$ cat src/rtl/mem_arbiter_pkg.sv
// Shared types for the instruction/data memory arbiter: the data word and the
// owner of the single outstanding memory transaction.
package mem_arbiter_pkg;

   typedef logic [31:0] word_t;

   // OWN_NONE doubles as the IDLE state of the arbiter.
   typedef enum logic [1:0] {
      OWN_NONE = 2'd0,
      OWN_IF   = 2'd1,
      OWN_LS   = 2'd2
   } arb_owner_t;

endpackage

$ cat src/rtl/mem_arbiter.sv
// Arbitrates the single-ported memory between fetch (IF) and load/store (LS), one transaction
// outstanding. Optional MEM_ARB_ROUND_ROBIN_EN swaps fixed LS priority for alternating winners.
module mem_arbiter
   import mem_arbiter_pkg::*;
#(
   parameter int ADDR_W = 12
) (
   input  logic              clk,
   input  logic              reset,
   input  logic              if_req,
   input  logic [ADDR_W-1:0] if_addr,
   input  logic              if_flush,
   output logic              if_gnt,
   output logic              if_rvalid,
   output word_t             if_rdata,
   input  logic              ls_req,
   input  logic              ls_we,
   input  logic [3:0]        ls_be,
   input  logic [ADDR_W-1:0] ls_addr,
   input  word_t             ls_wdata,
   output logic              ls_gnt,
   output logic              ls_rvalid,
   output word_t             ls_rdata,
   output logic              mem_req,
   output logic              mem_we,
   output logic [3:0]        mem_be,
   output logic [ADDR_W-1:0] mem_addr,
   output word_t             mem_wdata,
   input  logic              mem_gnt,
   input  logic              mem_rvalid,
   input  word_t             mem_rdata
);

   arb_owner_t state_reg;
   logic       lock_reg;
   logic       lock_ls_reg;
   logic       discard_reg;
   logic       discard_next;
   logic       can_issue;
   logic       prio_ls;
   logic       sel_ls;
   logic       issue_if;
   logic       issue_ls;
   logic       resp_if;
   logic       resp_ls;

`ifdef MEM_ARB_ROUND_ROBIN_EN
   logic rr_ls_reg;
   assign prio_ls = rr_ls_reg;
`else
   assign prio_ls = 1'b1;
`endif

   always_comb begin
      // A new request may go out while idle, or in the response cycle of the current one.
      can_issue = (state_reg == OWN_NONE) | mem_rvalid;
      // An ungranted request keeps its owner so the mem_* payload cannot change under it.
      sel_ls    = lock_reg ? lock_ls_reg : (ls_req & (~if_req | prio_ls));
      mem_req   = ~reset & can_issue & (lock_reg | if_req | ls_req);
      issue_if  = mem_req & ~sel_ls;
      issue_ls  = mem_req & sel_ls;
      if_gnt    = issue_if & mem_gnt;
      ls_gnt    = issue_ls & mem_gnt;

      resp_if   = ~reset & (state_reg == OWN_IF) & mem_rvalid;
      resp_ls   = ~reset & (state_reg == OWN_LS) & mem_rvalid;
      if_rvalid = resp_if & ~discard_reg & ~if_flush;
      ls_rvalid = resp_ls;
      if_rdata  = mem_rdata;
      ls_rdata  = mem_rdata;

      mem_we    = issue_ls & ls_we;
      mem_be    = issue_ls ? ls_be : 4'h0;
      mem_addr  = issue_ls ? ls_addr : (issue_if ? if_addr : '0);
      mem_wdata = (issue_ls & ls_we) ? ls_wdata : '0;

      // The response that consumes the discard clears it; a flush while a fetch is in flight
      // (or being issued/held this cycle) arms it for the next fetch response.
      discard_next = discard_reg;
      if (resp_if) begin
         discard_next = 1'b0;
      end
      if (if_flush & (((state_reg == OWN_IF) & ~mem_rvalid) | issue_if)) begin
         discard_next = 1'b1;
      end
   end

   always_ff @(posedge clk) begin
      if (reset) begin
         state_reg   <= OWN_NONE;
         lock_reg    <= 1'b0;
         lock_ls_reg <= 1'b0;
         discard_reg <= 1'b0;
`ifdef MEM_ARB_ROUND_ROBIN_EN
         rr_ls_reg   <= 1'b1;
`endif
      end else begin
         if (if_gnt) begin
            state_reg <= OWN_IF;
         end else if (ls_gnt) begin
            state_reg <= OWN_LS;
         end else if (mem_rvalid) begin
            state_reg <= OWN_NONE;
         end
         lock_reg    <= mem_req & ~mem_gnt;
         lock_ls_reg <= issue_ls & ~mem_gnt;
         discard_reg <= discard_next;
`ifdef MEM_ARB_ROUND_ROBIN_EN
         if (ls_gnt) begin
            rr_ls_reg <= 1'b0;
         end else if (if_gnt) begin
            rr_ls_reg <= 1'b1;
         end
`endif
      end
   end

endmodule

$ cat config.mk
export PLATFORM = asap7
export DESIGN_NAME = mem_arbiter
export DESIGN_NICKNAME = d
export VERILOG_FILES = /design/src/rtl/mem_arbiter_pkg.sv /design/src/rtl/mem_arbiter.sv
export SDC_FILE = /design/constraint.sdc
export NUM_CORES = 1
export LEC_CHECK = 0
export BUFFER_PORTS_ARGS = -buffer_cell BUFx4_ASAP7_75t_R
export CORE_MARGIN = 3
export CORE_UTILIZATION = 32
export CORNER = WC
export DETAILED_ROUTE_END_ITERATION = 12
export GPL_TIMING_DRIVEN = 0
export HOLD_SLACK_MARGIN = 6.0
export PLACE_DENSITY_LB_ADDON = 0.3
export SYNTH_ARGS = -nofsm -noshare
export SYNTH_HDL_FRONTEND = slang
export SYNTH_SLANG_ARGS = --single-unit
$ cat constraint.sdc
# times in ps, capacitances in fF
create_clock -name clk -period 1020 [get_ports clk]
set_input_delay 102 -clock clk [delete_from_list [all_inputs] [get_ports clk]]
set_output_delay 102 -clock clk [all_outputs]
set_load 2 [all_outputs]
== After elaboration in Yosys (flattened, before gate mapping) ==
Cells that the tools add are included.

* Eq/ne operators: 2
* Mux-type cells: 10
* Reductions and logical operators: 5
* Bitwise logic cells: 27

{| class="wikitable"
|+ Operator list
! cell !! number
|-
| 32-bit 2-to-1 mux || 1
|-
| 12-bit 2-to-1 mux || 2
|-
| 1-bit bitwise AND || 17
|-
| 1-bit NOT || 6
|-
| 1-bit 2-to-1 mux || 4
|-
| 2-bit 2-to-1 mux || 2
|-
| 4-bit 2-to-1 mux || 1
|-
| 1-bit bitwise OR || 4
|-
| 2-bit nonzero test || 2
|-
| 3-bit nonzero test || 1
|-
| 2-bit by 1-bit == test with 1-bit output, second input constant || 1
|-
| 2-bit == test, second input constant || 1
|-
| 2-bit zero test || 1
|-
| 2-bit OR reduction || 1
|}

* Input bits: 100
* Register bits: 5
* Logic and storage cells: 49
* Output and inout port bits: 118

== Longest topological paths before layout ==
Gate-level depths: netlist (run 1).

* Word-level depth: 8
* Gate-level depth with buffers: 6
* Mapped depth without buffers: 4

== Worst setup path after synthesis (run 1) ==
No wires, ideal clock.

* Path type: input port to output port
* From: input reset
* To: output mem_addr[10]
* Stages on the path: 6
* Buffers on the path: 2
* Data required time: 918.0 ps
* Path slack: 609.0 ps
* Data arrival time: 309.0 ps
* Cells stage by stage: INVx1 > AND2x4 > AND3x2 > BUFx6f > AO32x1 > BUFx3

* Longest elaborated chain between the ends: 6
* Elaborated cells between the ends (all ways): 7

{| class="wikitable"
|+ RTL lines
! item !! RTL line !! text
|-
| from (decl) || mem_arbiter.sv:9 || <nowiki>input logic reset,</nowiki>
|-
| 1-bit NOT * || mem_arbiter.sv:59 || <nowiki>mem_req = ~reset & can_issue & (lock_reg | if_req | ls_req);</nowiki>
|-
| 1-bit bitwise AND * (2 in series) || mem_arbiter.sv:59 ||
|-
| 1-bit bitwise AND || mem_arbiter.sv:60 || <nowiki>issue_if = mem_req & ~sel_ls;</nowiki>
|-
| 12-bit 2-to-1 mux || mem_arbiter.sv:74 || <nowiki>mem_addr = issue_ls ? ls_addr : (issue_if ? if_addr : '0);</nowiki>
|-
| 12-bit 2-to-1 mux * || mem_arbiter.sv:74 ||
|-
| to (decl) || mem_arbiter.sv:27 || <nowiki>output logic [ADDR_W-1:0] mem_addr,</nowiki>
|}

Mark *: on every way between the ends. The rest lies on a longest branch, timed or not.

== Worst setup path after layout (run 1) ==
* From: register lock_reg
* To: output mem_addr[10]

* Longest elaborated chain between the ends: 6
* Elaborated cells between the ends (all ways): 9

{| class="wikitable"
|+ RTL lines
! item !! RTL line !! text
|-
| from (decl) || mem_arbiter.sv:35 || <nowiki>logic lock_reg;</nowiki>
|-
| from (signal assigned) || mem_arbiter.sv:105 || <nowiki>lock_reg <= mem_req & ~mem_gnt;</nowiki>
|-
| 1-bit bitwise OR (2 in series) || mem_arbiter.sv:59 ||
|-
| 1-bit bitwise AND || mem_arbiter.sv:59 ||
|-
| 1-bit bitwise AND || mem_arbiter.sv:60 ||
|-
| 12-bit 2-to-1 mux || mem_arbiter.sv:74 ||
|-
| 12-bit 2-to-1 mux * || mem_arbiter.sv:74 ||
|}

Marked as above.

==> results.toml, run 1 <==
[cts]
tritoncts = "built"
clkSlewWorstSetupHoldPaths_ps = 18
h-tree-depth = 1
ctsResizeCount = 0
postCtsSetupBuffers = 0
cts_made_buffers = 3
cts_hold_buffers = 0
cts_sinks = 5
clkLatencyLatePin_ps = 54
cts_root_buffer = "BUFx2"
clock_path_buffers = 2

[floorplan]
io_pins = 218
start_util = 0.341
dieHeight_um = 13.1
die_area_um2 = 172
core_area_um2 = 47.7
row_count = 25
fp.dieW_um = 13.1

[synth]
synth_warnings = 1
synth.most_common_cell = "BUFx2"
synth_ff_type = "DFFHQNx1"
synth_area_leaders = "BUFx2, AND2x2, AND2x4, DFFHQNx1, AO32x1"
synth-async-reset-ratio = 0
syn_inst = 168
synth_common_cells = "BUFx2, AND2x2, AO32x1"
syn_nets = 268
synth.avg_cell_area_um2 = 0.0969
seq_area_frac_synth = 0.0895
synth_seq_cells = 5
synth_cell_type_count = 21
yosysTopAreaCell = "BUFx2"
syn_area_um2 = 16.3
synth_top_area_share = 0.309

[detailed_routing]
wl_per_cell_um = 2.87
drtIter0Drc = 13
routed_via_density = 5.42
drtAntennaViolNets = 0
drt_pass1_iterations = 2
drc_errors = 0
dr_total_vias = 2205
wl_um = 1170

[sta]
grt_setup_unrepaired = "no"
setup_viol = 0
hold_viol = 0
tns_ps = 0
finalCritPeriodShare = 0.516
worst_slew_pin_slew_ps = 71.4
holdWs_ps = 93.8
fmax_mhz = 1900
finalCriticalPeriod_ps = 526
worst_clock_skew_ps = 2.69
slew_headroom = 0.777
slew_viol_final = 0

[finish]
syn2layout_area_growth_pct = 127
largest_register_ffs = 2
diodes = 0
stdcell_count = 407
final_util = 0.773
n_fill_cell = 264
fin_nets = 458
drive_gt1_frac = 0.896

[worst_setup_path]
required_ps = 918
end_kind = "primary output"
rrSetupSlack_ps = 709
crit_path_max_fanout = 10
crit_arrival_ps = 424
crit_type = "flip-flop to primary output"
worstSetupStartpointType = "flip-flop"
r2r-start = "state_reg[1]"
startpoint = "lock_reg"

[power]
p_leak_nw = 686
ir_worst_vdd_mv = 0.305
power.density_mw_per_mm2 = 1060
power_mw = 0.0393

[place]
gp_congestion = 0.522
dp_hpwl_um = 1120
placedCellCount = 403
io_buffer_count = 185

[status]
status = "completed"

[grt]
grtUsageTotal = 0.0776
grt_max_degree = 11
grt_pass1_wl_um = 1560
grt_pass1_vias = 2111
overflow = 0

[min_path]
hold_start = "mem_gnt"
hold_class = "primary input to flip-flop"

[job]
max-cap-violations = 0
## where the power goes
group	switching (mW)	internal [mW]	leakage, nW	total, mW
Clock	0.00192	0.00305	3.77	0.00498
Sequential	0.000258	0.00491	13.3	0.00518
Combinational	0.00970	0.0188	669	0.0291
## through the flow
stage / worst slack, ps / area [um2]
2_1_floorplan: 609 / 16.3
3_3_place_gp: 518 / 36.6
3_5_place_dp: 518 / 36.6
4_1_cts: 492 / 36.9
5_1_grt: 478 / 36.9
6_report: 494 / 36.9
## kinds of logic after synthesis
family | share of synthesized area
AOI/OAI and AO/OA | 0.138
DFF | 0.0895
and+or+nand+nor | 0.342
buffers and inverters | 0.431
## area by class of cell
class,instances,area [um2],area share
buffer,84,6.75,0.183
clock buffer,4,0.292,0.00790
inverter,6,0.262,0.00711
multi-input combinational,73,7.81,0.212
sequential,5,1.46,0.0395
tap,50,1.46,0.0395
timing repair buffer,185,18.9,0.511
## layer usage
layer | track usage | routed length [um] | vias to the layer above | part of all wire
M6 | 0 | 0 | 0 | 0
M4 | 0.0879 | 255 | 144 | 0.22
M5 | 0.0777 | 219 | 2 | 0.19
M2 | 0.0986 | 273 | 949 | 0.23
M3 | 0.129 | 419 | 257 | 0.36
M7 | 0 | 0 | - | 0
M1 | - | - | 853 | -
## final timing paths
path                                endpoint  cells after the start
worst min register to register  state_reg[1]                      2
worst min-delay path                lock_reg                      3
worst max register to register   discard_reg                      5
worst max-delay path            mem_addr[10]                      6
## critical path, cell delays in order, from the launching register on
cell      delay, ps
DFFHQNx1         97
NOR2x1           34
AO21x2           62
BUFx2            54
AO32x1           53
BUFx3            28
BUFx4            41
## placed cells by master (no fill, tap or decap)
master,Yosys,final
BUFx4,0,185
BUFx2,69,73
AND2x2,25,25
AO32x1,12,12
AND2x4,10,10
BUFx3,10,10
INVx1,6,6
AND3x1,6,6
DFFHQNx1,5,5
BUFx6f,4,4
NOR2x1,4,4
AND4x2,3,3
OA21x2,3,3
AND3x4,2,2
AND3x2,2,2
AO21x1,1,1
AOI21x1,1,1
OR3x1,1,1
AO21x2,1,1
BUFx12f,1,1
OAI21x1,1,1
OA211x2,1,1
Power figures use the tool's default switching activity.
==> run 2, diff against run 1 <==
--- a/config.mk
+++ b/config.mk
@@ -7,7 +7,7 @@
 export LEC_CHECK = 0
 export BUFFER_PORTS_ARGS = -buffer_cell BUFx4_ASAP7_75t_R
 export CORE_MARGIN = 3
-export CORE_UTILIZATION = 32
+export CORE_UTILIZATION = 27
 export CORNER = WC
 export DETAILED_ROUTE_END_ITERATION = 12
 export GPL_TIMING_DRIVEN = 0
==> constraint.sdc (replaced) <==
# times in ps, capacitances in fF
create_clock -name clk -period 450 [get_ports clk]
set_input_delay 45 -clock clk [delete_from_list [all_inputs] [get_ports clk]]
set_output_delay 45 -clock clk [all_outputs]
set_load 2 [all_outputs]
==> run 2 against run 1 <==
Register-to-register slack worse by 580 ps. Total power rose by 130%. Non-clock buffer count increased by 9. Setup slack worse by 490 ps. Critical endpoint is now mem_wdata[13]. Hold slack got worse by 56 ps. Largest power group unchanged. Core utilization shrank 8.8 points. Via count up 0.82%. Count of clock-buffer cells in the layout is the same.
==> results.toml, run 2 (synthesis results as in run 1) <==
[place]
gp_congestion = 0.535
postPlaceCellArea_um2 = 36.7
placedCellCount = 407
io_buffer_count = 185
dp_slack_ps = 39.3
dp_hpwl_um = 1120

[finish]
final_common_cell = "BUFx4"
largest_register_ffs = 2
fin_nets = 467
stdcell_count = 420
final_cell_mix = "BUFx4, BUFx2, BUFx4f, AND2x2, AO32x1"
drive_gt1_frac = 0.902
final_util = 0.686
diodes = 0
syn2layout_area_growth_pct = 137
stdcell_area_um2 = 38.6

[sta]
hold_viol = 0
fmax_mhz = 2250
finalCritPeriodShare = 0.986
setup_ws_ps = 6.48
tns_ps = 0
setup_viol = 0
worst_clock_skew_ps = 2.81
worst_slew_pin_slew_ps = 65.0
holdWs_ps = 37.5
grt_setup_unrepaired = "yes"
finalCriticalPeriod_ps = 444
slew_headroom = 0.797
slew_viol_final = 0

[floorplan]
io_pins = 218
start_util = 0.289
row_count = 27
dieHeight_um = 13.8
core_area_um2 = 56.3
fp.dieW_um = 13.8
die_area_um2 = 190

[grt]
m3_usage = 0.108
grtUsageTotal = 0.0701
busiest_layer = "M3"
grt_pass1_vias = 2263
grt.m4_usage = 0.0818
grt_max_degree = 11
overflow = 0
grt_use_m2 = 0.0802
grt_pass1_wl_um = 1560

[cts]
cts_hold_buffers = 0
h-tree-depth = 1
cts_root_buffer = "BUFx2"
cts_sinks = 5
clock_path_buffers = 2
tritoncts = "built"
clkLatencyLatePin_ps = 52
clkSlewWorstSetupHoldPaths_ps = 18
cts_made_buffers = 3

[min_path]
hold_class = "primary input to flip-flop"
hold_depth = 3
hold_start = "mem_gnt"
min_to = "lock_reg"

[power]
p_leak_nw = 716
ir_worst_vdd_mv = 0.538
power_mw = 0.0910
power.density_mw_per_mm2 = 2360

[detailed_routing]
drtAntennaViolNets = 0
drtIter0Drc = 47
wl_per_cell_um = 2.78
routed_via_density = 5.29
dr_total_vias = 2223
drc_errors = 0
drt_pass1_iterations = 4
wl_um = 1170

[job]
max-cap-violations = 0

[worst_setup_path]
required_ps = 405
end_kind = "primary output"
reg2reg_depth = 7
r2r-end = "state_reg[0]"
crit_arrival_ps = 399
worstSetupStartpointType = "flip-flop"
crit_path_max_fanout = 10
r2r-start = "lock_reg"
crit_type = "flip-flop to primary output"
rrSetupSlack_ps = 130

[status]
status = "completed"
-- run 2: changes by cell type in the layout (fill, tap and decap cells not counted) --
cell	before	now
BUFx4f	0	36
BUFx4	185	151
BUFx2	73	77
BUFx6f	4	6
AND3x2	2	1
AND3x4	2	3
BUFx3	10	11
NOR2x1	4	3
NOR2x2	0	1
-- run 2: worst max path at each step --
stage | start | endpoint | cells after the start | slack [ps]
after CTS | lock_reg | mem_addr[4] | 8 | 2
final | lock_reg | mem_wdata[13] | 7 | 6
after detailed placement | lock_reg | mem_addr[8] | 6 | 39
after global routing | lock_reg | mem_addr[10] | 8 | -10
after global placement | lock_reg | mem_addr[8] | 6 | 44
after floorplan | lock_reg | mem_addr[10] | 5 | 98
-- run 2: repair_timing --
action                                  in CTS  in global routing
cloned                                       0                  1
pin swaps                                    3                  5
setup buffers                                7                  2
resized for setup                            3                 39
endpoints found under the setup margin      39                 41
-- run 2: worst max-delay path, stage by stage (launching register included) --
cell and delay [ps]:
DFFHQNx1 80, BUFx3 38, NOR2x2 17, AO21x2 52
AND3x4 51, BUFx6f 35, AND2x2 30, BUFx4 41
-- run 2: final cells by class --
class | count | area (um2)
Buffer | 83 | 6.72
Clock buffer | 4 | 0.292
Fill cell | 337 | 17.7
Inverter | 6 | 0.262
Multi-Input combinational cell | 73 | 7.98
Sequential cell | 5 | 1.46
Tap cell | 54 | 1.57
Timing Repair Buffer | 195 | 20.3
-- run 2: layer usage --
layer | part of all wire | wire, um | up-vias
M3 | 0.35 | 413 | 251
M4 | 0.21 | 248 | 156
M6 | 0 | 0 | 0
M7 | 0 | 0 | -
M5 | 0.22 | 262 | 0
M2 | 0.21 | 245 | 945
M1 | - | - | 871
-- run 2: where the power goes --
group / total (mW) / internal, mW / leakage (nW) / switching [mW]
logic: 0.0684 / 0.0445 / 699 / 0.0232
registers: 0.0115 / 0.0111 / 13.3 / 0.000338
clock network: 0.0111 / 0.00692 / 3.77 / 0.00415
==> run 3, diff against run 2 <==
--- a/config.mk
+++ b/config.mk
@@ -5,9 +5,10 @@
 export SDC_FILE = /design/constraint.sdc
 export NUM_CORES = 1
 export LEC_CHECK = 0
+export ABC_AREA = 1
 export BUFFER_PORTS_ARGS = -buffer_cell BUFx4_ASAP7_75t_R
 export CORE_MARGIN = 3
-export CORE_UTILIZATION = 27
+export CORE_UTILIZATION = 29
 export CORNER = WC
 export DETAILED_ROUTE_END_ITERATION = 12
 export GPL_TIMING_DRIVEN = 0
==> constraint.sdc (replaced) <==
# times in ps, capacitances in fF
create_clock -name clk -period 380 [get_ports clk]
set_input_delay 38 -clock clk [delete_from_list [all_inputs] [get_ports clk]]
set_output_delay 38 -clock clk [all_outputs]
set_load 2 [all_outputs]
==> run 3 against run 2 <==
Total power rose by 29%. Critical path type unchanged. Sequential share of layout area shrank 0.39 points. Via count grew 3.6%. Setup slack got worse by 44 ps. Clock skew decreased by 0.59 ps. Critical path depth unchanged. Die area is 1.0% higher. Combinational power increased by 33%. Largest cell class unchanged. Critical endpoint is now mem_addr[0]. Sequential power is 18% higher. The run now ends with setup timing unresolved. Highest routed layer unchanged. Largest power group unchanged.
==> results.toml, run 3 <==
[min_path]
hold_start = "mem_gnt"
hold_class = "primary input to flip-flop"

[detailed_routing]
drtIter0Drc = 16
routed_via_density = 5.26
wl_um = 1210
drt_pass1_iterations = 4
drtAntennaViolNets = 0
wl_per_cell_um = 2.77
dr_total_vias = 2303
drc_errors = 0

[cts]
clkLatencyLatePin_ps = 53
clkSlewWorstSetupHoldPaths_ps = 19
cts_root_buffer = "BUFx2"
h-tree-depth = 1
cts_made_buffers = 3
tritoncts = "built"
clock_path_buffers = 2
cts_sinks = 5

[synth]
synth_warnings = 1
synth_seq_cells = 5
synth_area_leaders = "BUFx2, AND2x4, DFFHQNx1, AND3x1, AO21x2"
syn_area_um2 = 17.8
synth-async-reset-ratio = 0
synth_top_area_share = 0.266
syn_inst = 172
synth.most_common_cell = "BUFx2"
synth_cell_type_count = 25
seq_area_frac_synth = 0.0818
synth.avg_cell_area_um2 = 0.104
synth_common_cells = "BUFx2, AND2x4, AND3x1"
syn_nets = 272
yosysTopAreaCell = "BUFx2"
synth_ff_type = "DFFHQNx1"

[worst_setup_path]
crit_family = "buffers and inverters"
required_ps = 342
crit_chain = "NAND2x2 > AOI21x1 > BUFx3 > BUFx6f > AND3x1 > AO21x1 > BUFx6f"
worstSetupStartpointType = "flip-flop"
r2r-start = "state_reg[0]"
crit_path_max_fanout = 5
cpMostUsedCell = "BUFx6f"
crit_arrival_ps = 379
startpoint = "state_reg[1]"
end_kind = "primary output"
crit_type = "flip-flop to primary output"
cp_slowest_cell = "DFFHQNx1"
cpPeakStageDelay_ps = 92
cp_num_buf_inv = 3

[floorplan]
row_count = 28
io_pins = 218
fp.dieW_um = 13.8
core_area_um2 = 58.8
die_area_um2 = 191
start_util = 0.303
dieHeight_um = 13.8

[status]
status = "finished, violations left"
violations = "setup timing"

[sta]
worst_clock_skew_ps = 2.23
setup_ws_ps = -37.0
slew_headroom = 0.752
finalCriticalPeriod_ps = 417
worst_slew_pin_slew_ps = 79.2
setup_viol = 51
finalCritPeriodShare = 1.10
slew_viol_final = 0
grt_setup_unrepaired = "yes"
fmax_mhz = 2400
hold_viol = 0

[place]
gp_congestion = 0.537
dp_hpwl_um = 1100
placedCellCount = 412
io_buffer_count = 184
postPlaceCellArea_um2 = 38.2

[finish]
stdcell_area_um2 = 43.0
final_common_cell = "BUFx4"
diodes = 0
stdcell_count = 438
largest_register_ffs = 2
final_cell_mix = "BUFx4, BUFx2, BUFx6f, AND2x4, AND3x1"
drive_gt1_frac = 0.880
syn2layout_area_growth_pct = 141
fin_nets = 483
final_util = 0.732

[power]
power.density_mw_per_mm2 = 2730
power_mw = 0.118
ir_worst_vdd_mv = 0.715
p_leak_nw = 877

[grt]
overflow = 0
grt_max_degree = 11
grt_pass1_vias = 2377
grt_pass1_wl_um = 1630
grtUsageTotal = 0.0727

[job]
max-cap-violations = 0
-- run 3: changes by cell type in the layout (fill, tap and decap cells not counted), moves of 9 or more --
cell	previous run	this run
AO21x2	1	10
AND3x1	6	16
BUFx4	151	141
BUFx4f	36	0
AND2x2	25	3
AND2x4	10	29
AO32x1	12	0
BUFx6f	6	56
-- run 3: power by group --
part           internal, mW  switching (mW)
Combinational        0.0583          0.0315
Clock               0.00819         0.00510
Sequential           0.0132        0.000417
-- run 3: metrics by stage --
stage | worst slack [ps] | hold WS [ps] | TNS, ps
final | -37.0 | 16.6 | -1227
after CTS | -36.6 | 14.2 | -1277
after floorplan | 22.7 | 33.3 | 0
after global routing | -53.1 | 13.7 | -2012
after detailed placement | -49.9 | 56.3 | -1438
after global placement | -50.8 | 55.7 | -1506
-- run 3: worst reg2reg max path: cells and delay by family, from the launching register on --
family / cells / stage delay [ps]
AOI/OAI and AO/OA: 2 / 61
DFF: 1 / 90
buffers and inverters: 3 / 113
and+or+nand+nor: 3 / 69
-- run 3: what timing repair did --
item / 4_1_cts / 5_1_grt
hold buffers: 1 / 0
setup buffers: 14 / 2
setup endpoints to repair: 52 / 53
hold endpoints to repair: 3 / 0
cloned: 6 / 0
pin swaps: 32 / 5
resized for setup: 113 / 1
-- run 3: cell families (layout without fill, tap and decap cells) --
kind of cell | Yosys count | count (layout) | share of synthesized area
flip-flops | 5 | 5 | 0.0818
AND/OR/NAND/NOR | 67 | 68 | 0.451
buffers and inverters | 82 | 291 | 0.363
AO/OA/AOI/OAI | 18 | 18 | 0.105
-- run 3: path summary, 6_finish.rpt --
path         slack, ps      endpoint  cells past startpoint
max reg2reg         26  state_reg[1]                      8
min reg2reg        110   discard_reg                      3
max                -37   mem_addr[0]                      7
min                 17   lock_ls_reg                      2
-- run 3: routing by layer --
layer	vias to the layer above	global-route usage	routed length [um]
M7	-	0	0
M6	0	0	0
M5	0	0.0865	271
M4	166	0.0686	218
M3	251	0.129	467
M2	989	0.0838	256
M1	897	-	-
-- run 3: cell type report --
class | count | area (um2)
Fill cell | 318 | 15.8
Sequential cell | 5 | 1.46
Buffer | 71 | 6.04
Timing Repair Buffer | 206 | 23.0
Multi-Input combinational cell | 86 | 10.1
Inverter | 10 | 0.496
Tap cell | 56 | 1.63
Clock buffer | 4 | 0.292
